### src/rtl/fetch_prefetch_queue.sv
// fetch_prefetch_queue
//   Decoupled instruction-fetch front end. A sequential PC generator issues
//   word-aligned requests to an in-order instruction memory. Kept responses
//   are paired with their PC and queued in a DEPTH-entry FIFO that feeds
//   decode over a valid/ready handshake. A redirect flushes the FIFO and
//   discards every response that is still in flight at that moment.
//
//   Handshakes: a transfer happens on a rising clk edge where valid and ready
//   are both high. Valid never depends on ready in the same cycle. The imem
//   response channel has no ready: one response per accepted request, in
//   order.
//
// Ports
//   clk, reset       clock; synchronous active-high reset
//   redirect         restart fetch at redirect_pc (highest priority)
//   redirect_pc      new fetch PC, bits [1:0] ignored
//   imem_req_valid   request offered, address imem_req_addr
//   imem_req_ready   memory accepts the request this cycle
//   imem_req_addr    word-aligned fetch address
//   imem_rsp_valid   response word present on imem_rsp_data
//   imem_rsp_data    instruction word
//   out_valid        FIFO head valid
//   out_ready        decode consumes the head
//   out_pc           PC of the head instruction (0 when empty)
//   out_instr        head instruction (0 when empty)

module fetch_prefetch_queue #(
    parameter int unsigned      XLEN     = 32,
    parameter int unsigned      PCLEN    = 32,
    parameter logic [PCLEN-1:0] RESET_PC = '0,
    parameter int unsigned      DEPTH    = 4
) (
    input  logic             clk,
    input  logic             reset,
    input  logic             redirect,
    input  logic [PCLEN-1:0] redirect_pc,
    output logic             imem_req_valid,
    input  logic             imem_req_ready,
    output logic [PCLEN-1:0] imem_req_addr,
    input  logic             imem_rsp_valid,
    input  logic [XLEN-1:0]  imem_rsp_data,
    output logic             out_valid,
    input  logic             out_ready,
    output logic [PCLEN-1:0] out_pc,
    output logic [XLEN-1:0]  out_instr
);

    localparam int unsigned AW      = $clog2(DEPTH);
    localparam int unsigned CW      = AW + 1;
    localparam logic [CW:0] DEPTH_W = (CW + 1)'(DEPTH);
    localparam logic [PCLEN-1:0] PC_STEP = PCLEN'(4);

    logic [PCLEN-1:0] fetch_pc;
    logic [PCLEN-1:0] rsp_pc;
    logic [AW-1:0]    rd_ptr;
    logic [AW-1:0]    wr_ptr;
    logic [CW-1:0]    count;
    logic [CW-1:0]    outstanding;
    logic [CW-1:0]    drop_cnt;

    logic [PCLEN-1:0] pc_mem    [DEPTH];
    logic [XLEN-1:0]  instr_mem [DEPTH];

    logic [PCLEN-1:0] redirect_aligned;
    logic             redirect_pc_unused;
    logic [CW:0]      credit_used;
    logic             req_fire;
    logic             rsp_drop;
    logic             push;
    logic             pop;

    assign redirect_aligned   = {redirect_pc[PCLEN-1:2], 2'b00};
    assign redirect_pc_unused = ^redirect_pc[1:0];

    // Queued entries plus in-flight requests (stale ones included) may never
    // exceed DEPTH, so every response that is kept always has a FIFO slot.
    assign credit_used    = {1'b0, count} + {1'b0, outstanding};
    assign imem_req_valid = !reset && !redirect && (credit_used < DEPTH_W);
    assign imem_req_addr  = fetch_pc;
    assign req_fire       = imem_req_valid && imem_req_ready;

    assign rsp_drop  = imem_rsp_valid && (drop_cnt != '0);
    assign push      = imem_rsp_valid && !rsp_drop && !redirect;
    assign out_valid = (count != '0);
    assign pop       = out_valid && out_ready && !redirect;

    assign out_pc    = out_valid ? pc_mem[rd_ptr]    : '0;
    assign out_instr = out_valid ? instr_mem[rd_ptr] : '0;

    always_ff @(posedge clk) begin
        if (reset) begin
            fetch_pc    <= RESET_PC;
            rsp_pc      <= RESET_PC;
            rd_ptr      <= '0;
            wr_ptr      <= '0;
            count       <= '0;
            outstanding <= '0;
            drop_cnt    <= '0;
        end else begin
            // req_fire is already low during a redirect.
            outstanding <= outstanding + CW'(req_fire) - CW'(imem_rsp_valid);
            if (redirect) begin
                // Everything still in flight after this cycle belongs to the
                // abandoned path; any older drop count is a subset of it.
                drop_cnt <= outstanding - CW'(imem_rsp_valid);
                rd_ptr   <= '0;
                wr_ptr   <= '0;
                count    <= '0;
                fetch_pc <= redirect_aligned;
                rsp_pc   <= redirect_aligned;
            end else begin
                if (req_fire) begin
                    fetch_pc <= fetch_pc + PC_STEP;
                end
                if (rsp_drop) begin
                    drop_cnt <= drop_cnt - CW'(1);
                end
                if (push) begin
                    wr_ptr <= wr_ptr + AW'(1);
                    rsp_pc <= rsp_pc + PC_STEP;
                end
                if (pop) begin
                    rd_ptr <= rd_ptr + AW'(1);
                end
                count <= count + CW'(push) - CW'(pop);
            end
        end
    end

    // Storage needs no reset: out_valid gates the head.
    always_ff @(posedge clk) begin
        if (!reset && push) begin
            pc_mem[wr_ptr]    <= rsp_pc;
            instr_mem[wr_ptr] <= imem_rsp_data;
        end
    end

    always_ff @(posedge clk) begin
        if (!reset) begin
            assert (credit_used <= DEPTH_W)
                else $error("fetch_prefetch_queue: count + outstanding exceeds DEPTH");
            assert (drop_cnt <= outstanding)
                else $error("fetch_prefetch_queue: drop_cnt exceeds outstanding");
            assert (!(imem_rsp_valid && (outstanding == '0)))
                else $error("fetch_prefetch_queue: response with nothing outstanding");
        end
    end

endmodule
### config.mk
export PLATFORM = asap7
export DESIGN_NAME = fetch_prefetch_queue
export DESIGN_NICKNAME = d
export VERILOG_FILES = /design/src/rtl/fetch_prefetch_queue.sv
export SDC_FILE = /design/constraint.sdc
export NUM_CORES = 1
export LEC_CHECK = 0
export BUFFER_PORTS_ARGS = -buffer_cell BUFx4_ASAP7_75t_R
export CAP_MARGIN = 10
export CORE_ASPECT_RATIO = 0.6
export CORE_MARGIN = 0.75
export CORE_UTILIZATION = 54
export CORNER = BC
export DETAILED_ROUTE_END_ITERATION = 8
export HOLD_SLACK_MARGIN = 12.0
export PLACE_DENSITY = 0.75
export SKIP_CTS_REPAIR_TIMING = 1
export SLEW_MARGIN = 15
export SYNTH_ARGS = -nofsm -noshare
export SYNTH_HDL_FRONTEND = slang
export SYNTH_SLANG_ARGS = --single-unit
### constraint.sdc
# times in ps, capacitances in fF
create_clock -name clk -period 224 [get_ports clk]
set_input_delay 33.6 -clock clk [delete_from_list [all_inputs] [get_ports clk]]
set_output_delay 33.6 -clock clk [all_outputs]
set_load 1 [all_outputs]
==> summary.txt, run 1 <==
Run status
  – Status: finished with violations
  – Failing checks: negative setup slack

Final layout
  – Finished layout cell area: 285 um^2
  – Filler Cell Count: 2167
  – Final Non-Filler Cells: 2419
  – Share of layout cells above drive strength 1: 46.2%
  – Nets@finish: 2332
  – Synth-to-layout area growth: 21.4%
  – Inserted Diodes: 0
  – Area of the multi-input gates: 121 um^2
  – Sequential Area: 94.2 um^2

Critical path
  – Crit-path max FO: 24
  – Critical path arrival: 250 ps
  – Nature of the critical path startpoint: register
  – CP Cell Sequence: BUFx12f -> BUFx6f -> NAND2x1 -> OA211x2 -> OA21x2 -> BUFx4
  – Highest cell delay on the worst timing path: 57 ps
  – Cell family with most CP delay: buffers and inverters
  – Critical Path Sink Type: output pin
  – Reg-to-Reg Start: count[1]
  – Kind of critical path: reg2out
  – R2R Setup Slk: -11 ps
  – Slowest CP cell: DFFHQNx3
  – Worst EP required: 190 ps
  – Crit path buf inv count: 3

Placed design
  – Cell Area, Placed: 258 um^2
  – HPWL Detailed: 3590 um
  – Gpl congestion: 0.598
  – Placed cell count: 2170
  – IO buf count: 161

Die
  – Core ar.: 428 um^2
  – Num ports: 168
  – Starting Density: 54.8%
  – FP Rows: 59
  – Die Y: 17.6 um
  – Die width: 28.4 um
  – Die area: 501 um^2

Detailed routing
  – Mean routed wirelength per cell: 2.23 um
  – Routed wire length: 5410 um
  – Vias per cell: 7.54
  – DRC violations left: 0
  – Final ANT Viol Nets: 0
  – Initial DRC count: 541
  – Via count: 18246
  – Iteration count of the initial detailed-routing pass: 4

Global route
  – Vias in the first global route: 15380
  – First-pass GRT wire length: 7840 um
  – Total gr overflow: 0
  – GR Util All Layers: 12.0%
  – Largest net degree at the start of global routing: 64

Synth
  – Seq cells post-synth: 323
  – Top cells by area, synth: DFFHQNx1 40%, NAND2x1 8.8%, OA21x2 8.1%
  – Yosys cell types: 39
  – Main synth FF type: DFFHQNx1
  – Register area share after synthesis: 40.1%
  – Dominant cell by count in the synthesized netlist: DFFHQNx1
  – Yosys warns: 1
  – Cell taking the most area after synthesis: DFFHQNx1
  – Post-Syn Area per Cell: 0.125 um^2
  – Mapped Area: 235 um^2
  – Mapped Cells: 1881
  – Most frequent cells after synthesis: 323 x DFFHQNx1, 236 x NAND2x1, 188 x INVx1
  – Post-synth ARST share: 0%
  – Proportion of netlist area held by the largest area contributor: 40.1%

Clocking
  – Worst-skew pair later-pin latency: 69 ps
  – Root buf cell: BUFx8
  – H-tree Lvls: 1
  – Clk slew on worst S/H paths: 18 ps
  – Max Root-Sink Buffers: 3
  – Cts bufs inserted: 17
  – Clock tree sinks: 323
  – CTS tree: done

Power and ir drop
  – Pwr/cell area: 21400 nW/um^2
  – Maximum vdd drop: 12.4 mV
  – Leakage: 212 nW

Timing
  – Setup WS post-layout: -59.8 ps
  – Pins over their slew limit: 0
  – Finish-stage setup viols: 88
  – Fmax: 3520 MHz
  – Final period util: 127%
  – Fin crit period: 284 ps
  – Slew headroom: 67.4%
  – Unrepaired setup endpoints after global routing: yes
  – Skew final: 8.04 ps
  – Final hold vios: 0
  – Worst-margin pin slew: 104 ps

Worst hold path
  – Hold Crit Class: in2reg
  – Min-delay src: imem_rsp_data[29]

Job
  – Max-Cap Viols: 0
[kinds of logic after synthesis]
kind of cell,count (synthesis),share of synthesized area [%]
compound gates,593,26.8
simple gates,589,22.6
buf+inv,352,8.85
fa+ha+maj,1,0.0870
xor+xnor,22,1.50
flops,323,40.1
other cells,1,0.0186
[path summary, 6_finish.rpt]
path / endpoint / depth (start not counted)
worst max-delay path: out_pc[21] / 6
worst min-delay path: instr_mem[1][29] / 4
worst max register to register: imem_req_addr[2] / 10
worst min register to register: pc_mem[1][28] / 1
[worst reg2reg max path, stage by stage, from the launching register on]
cell and delay, ps:
DFFHQNx2 50, BUFx6f 19, AOI211x1 15, OR5x1 37, BUFx6f 18, BUFx3 18, BUFx4f 13, NAND2x2 9
BUFx6f 18, OA211x2 24, NOR2x1 7
[cell type report]
type                    count  area share (%)
clock buffers              20            1.85
clock inverters             9           0.379
inverters                 188            2.89
multi-input cells        1205            42.3
flip-flops and latches    323            33.1
well taps                 148            1.51
tie cells                   4          0.0614
repair buffers            522            17.9
[registers in the layout, indices dropped and copies added, names as in the netlist, named ones only]
name,flops
imem_req_addr,30
rsp_pc,30
count,3
instr_mem,128
rd_ptr,2
pc_mem,120
outstanding,3
drop_cnt,3
wr_ptr,2
[layout by cell type, fill, tap and decap left out, types with 12 or more instances in the layout]
cell type / Yosys / final
OA211x2: 130 / 130
INVx1: 188 / 187
OA21x2: 187 / 187
NAND2x1: 236 / 232
BUFx6f: 3 / 44
BUFx4: 0 / 158
OR5x1: 15 / 15
AND3x1: 18 / 12
BUFx3: 19 / 104
AOI21x1: 52 / 52
AO32x1: 28 / 28
AO21x1: 158 / 158
OAI21x1: 13 / 13
NOR2x1: 90 / 90
BUFx12f: 0 / 16
OR3x1: 54 / 54
OR4x1: 20 / 20
XNOR2x2: 14 / 14
OR2x2: 12 / 12
BUFx2: 140 / 195
AND2x2: 125 / 123
DFFHQNx1: 323 / 321
BUFx16f: 0 / 15
[metal layers]
| metal | GRT usage (%) | share of wire (%) | wire [um] |
|---|---|---|---|
| M7 | 0 | 0 | 0 |
| M3 | 22.2 | 45 | 2420 |
| M4 | 3.20 | 12 | 656 |
| M6 | 0 | 0 | 0 |
| M5 | 1.91 | 2.8 | 153 |
| M2 | 31.4 | 40 | 2170 |
[power by group]
group          switching (mW)  internal [mW]
Sequential              0.281           2.74
Clock                   0.800          0.688
Combinational           0.574           1.01
Total                    1.65           4.44
[stage by stage]
step	worst slack (ps)	total power [mW]	hold slack [ps]	utilization [%]	TNS, ps
CTS	-59.1	5.93	-18.0	61.8	-3350
finish	-59.8	6.09	13.6	66.5	-3371
global route	-68.9	6.25	9.00	66.5	-4138
floorplan	-12.7	4.20	35.9	-	-12.7
detailed placement	-1.14	4.50	37.6	60.3	-1.14
global placement	2.37	4.48	37.3	60.3	0
Note: power is estimated with default switching activity, not from simulation.
==> run 2, diff against run 1 <==
--- a/config.mk
+++ b/config.mk
@@ -19,3 +19,4 @@
 export SYNTH_ARGS = -nofsm -noshare
 export SYNTH_HDL_FRONTEND = slang
 export SYNTH_SLANG_ARGS = --single-unit
+export TNS_END_PERCENT = 50
==> constraint.sdc (replaced) <==
# times in ps, capacitances in fF
create_clock -name clk -period 240 [get_ports clk]
set_input_delay 36 -clock clk [delete_from_list [all_inputs] [get_ports clk]]
set_output_delay 36 -clock clk [all_outputs]
set_load 1 [all_outputs]
==> run 2 against run 1 <==
- the flow still finishes with violations (negative setup slack)
- clock skew decreased by 0.27 ps
- global-route usage decreased by 0.14 points
- via count decreased by 2.3%
- sequential cell count unchanged
- utilization decreased by 1.9 points
- cell count decreased by 3.7%
- critical path type unchanged
- largest cell class unchanged
==> summary.txt, run 2 (synthesized netlist as in run 1, its figures left out) <==
Timing
  – Worst-margin pin slew: 104 ps (about the same)
  – Finish-stage setup viols: 64 (was 88)
  – Final Hold Slack: 13.3 ps (was 13.6 ps)
  – Unrepaired setup endpoints after global routing: yes (unchanged)
  – Final hold vios: 0 (unchanged)
  – Fmax: 3570 MHz
  – Fin crit period: 280 ps
  – Skew final: 7.76 ps (was 8.04 ps)
  – Setup WS post-layout: -40.2 ps (was -59.8 ps)
  – Pins over their slew limit: 0 (unchanged)
  – Slew headroom: 67.4% (about the same)
  – Final period util: 117%

Clocking
  – Root buf cell: BUFx8 (unchanged)
  – Worst-skew pair later-pin latency: 68 ps (was 69 ps)
  – CTS tree: done (unchanged)
  – H-tree Lvls: 1 (unchanged)
  – Clock tree sinks: 323 (unchanged)
  – Clk slew on worst S/H paths: 20 ps (was 18 ps)
  – Cts bufs inserted: 17 (unchanged)
  – Max Root-Sink Buffers: 3 (unchanged)

Placed design
  – Gpl congestion: 0.585 (was 0.598)
  – IO buf count: 161 (unchanged)
  – HPWL Detailed: 3470 um (was 3590 um)
  – Placed cell count: 2139 (was 2170)

Die
  – Num ports: 168 (unchanged)
  – Die area: 501 um^2 (unchanged)
  – Core ar.: 428 um^2 (unchanged)
  – FP Rows: 59 (unchanged)
  – Starting Density: 54.8% (unchanged)
  – Die width: 28.4 um (unchanged)
  – Die Y: 17.6 um (unchanged)

Detailed routing
  – Via count: 17834 (was 18246)
  – Vias per cell: 7.65 (was 7.54)
  – Iteration count of the initial detailed-routing pass: 4 (unchanged)
  – DRC violations left: 0 (unchanged)
  – Routed wire length: 5320 um (was 5410 um)
  – Final ANT Viol Nets: 0 (unchanged)
  – Initial DRC count: 487 (was 541)
  – Mean routed wirelength per cell: 2.28 um (was 2.23 um)

Final layout
  – Commonest non-fill, non-tap cell in the layout: DFFHQNx1 (unchanged)
  – Filler Cell Count: 2132 (was 2167)
  – Most flops, register: instr_mem (unchanged)
  – Nets@finish: 2244 (was 2332)
  – Largest registers: instr_mem: 128 flops, pc_mem: 120 flops (unchanged)
  – Most frequent cells in the layout: 318 x DFFHQNx1, 234 x NAND2x1, 187 x INVx1, 187 x OA21x2, 160 x BUFx4 (was 321 x DFFHQNx1, 232 x NAND2x1, 195 x BUFx2)
  – Synth-to-layout area growth: 17.9% (was 21.4%)
  – Fin util: 64.6% (was 66.5%)
  – Max reg flops: 128 (unchanged)
  – Share of layout cells above drive strength 1: 44.0% (was 46.2%)
  – Final Non-Filler Cells: 2330 (was 2419)
  – Inserted Diodes: 0 (unchanged)

Critical path
  – Nature of the critical path startpoint: register (unchanged)
  – Cell family with most CP delay: buffers and inverters (unchanged)
  – Kind of critical path: reg2out (unchanged)
  – Highest cell delay on the worst timing path: 51 ps (was 57 ps)
  – WP depth: 6 (unchanged)
  – Critical Path Sink Type: output pin (unchanged)
  – Slowest CP cell: DFFHQNx3 (unchanged)
  – Crit-path max FO: 21 (was 24)
  – Critical path arrival: 244 ps (was 250 ps)
  – Worst EP required: 204 ps (was 190 ps)
  – Worst reg2reg path depth: 6 (was 10)
  – Crit path buf inv count: 3 (unchanged)
  – CP Cell Sequence: BUFx6f -> BUFx12f -> NAND2x1 -> OA211x2 -> OA21x2 -> BUFx4 (was BUFx12f -> BUFx6f -> NAND2x1 -> OA211x2 -> OA21x2 -> BUFx4)

Job
  – Max-Cap Viols: 0 (unchanged)

Power and ir drop
  – Pwr/cell area: 20700 nW/um^2 (was 21400 nW/um^2)
  – Maximum vdd drop: 10.8 mV (was 12.4 mV)
  – Leakage: 202 nW (was 212 nW)

Worst hold path
  – Hold path depth: 5 (was 4)
  – Hold Crit Class: in2reg (unchanged)

Run status
  – Status: finished with violations (unchanged)
  – Failing checks: negative setup slack (unchanged)

Global route
  – GR Util All Layers: 11.9% (was 12.0%)
  – Vias in the first global route: 15148 (was 15380)
  – First-pass GRT wire length: 7750 um (was 7840 um)
  – Total gr overflow: 0 (unchanged)
  – Largest net degree at the start of global routing: 64 (unchanged)
run 2: cell types whose count changed in the layout (fill, tap and decap cells not counted), moves of 2 or more:
cell,delta
BUFx12,+3
DFFHQNx1,-3
BUFx12f,-5
NAND2x2,-2
BUFx4,+2
BUFx3,-26
NAND2x1,+2
BUFx2,-47
BUFx24,+2
DFFHQNx2,+3
INVx3,-4
BUFx6f,-12
run 2: cell type report:
class	instances	area (um^2)	share of cell area, %
Tie cell	4	0.175	0.0632
Multi-Input combinational cell	1205	120	43.4
Timing Repair Buffer	434	42.4	15.3
Clock buffer	26	7.01	2.53
Clock inverter	2	0.146	0.0527
Sequential cell	323	94.3	34.1
Tap cell	148	4.32	1.56
Inverter	188	8.27	2.99
run 2: path summary, 6_finish.rpt:
path                  start  slack [ps]       endpoint
max                register         -40      out_pc[9]
min reg2reg   pc_mem[1][18]          37  pc_mem[1][18]
min          redirect_pc[8]          13      rsp_pc[8]
max reg2reg     drop_cnt[0]          -1   pc_mem[0][5]
run 2: worst register-to-register path: stages, from the launching register on:
cell and delay [ps]:
DFFHQNx1 49, AND4x1 44, NAND2x1 25, OR3x1 30, BUFx6f 20, NAND2x1 47
OA21x2 18
run 2: metal layers:
layer  GRT usage [%]  vias to the layer above  wire length [um]
M1                 -                     6873                 -
M2              30.8                     9633              2130
M3              22.3                     1153              2410
M4              3.07                      175               635
M5              1.77                        0               147
M6                 0                        0                 0
M7                 0                        -                 0
run 2: metrics by stage:
stage / power, mW / TNS, ps / area (um^2) / setup WS (ps)
2_1_floorplan: 3.92 / 0 / 235 / 0.337
3_3_place_gp: 4.16 / 0 / 255 / 7.14
3_5_place_dp: 4.18 / 0 / 255 / 4.41
4_1_cts: 5.67 / -2652 / 262 / -46.7
5_1_grt: 5.88 / -2709 / 277 / -48.2
6_report: 5.73 / -2151 / 277 / -40.2
run 2: where the power goes:
part | internal, mW | switching, mW | leakage (nW) | total [mW]
Sequential | 2.55 | 0.266 | 50.7 | 2.82
Combinational | 0.872 | 0.508 | 144 | 1.38
Clock | 0.824 | 0.710 | 7.02 | 1.53
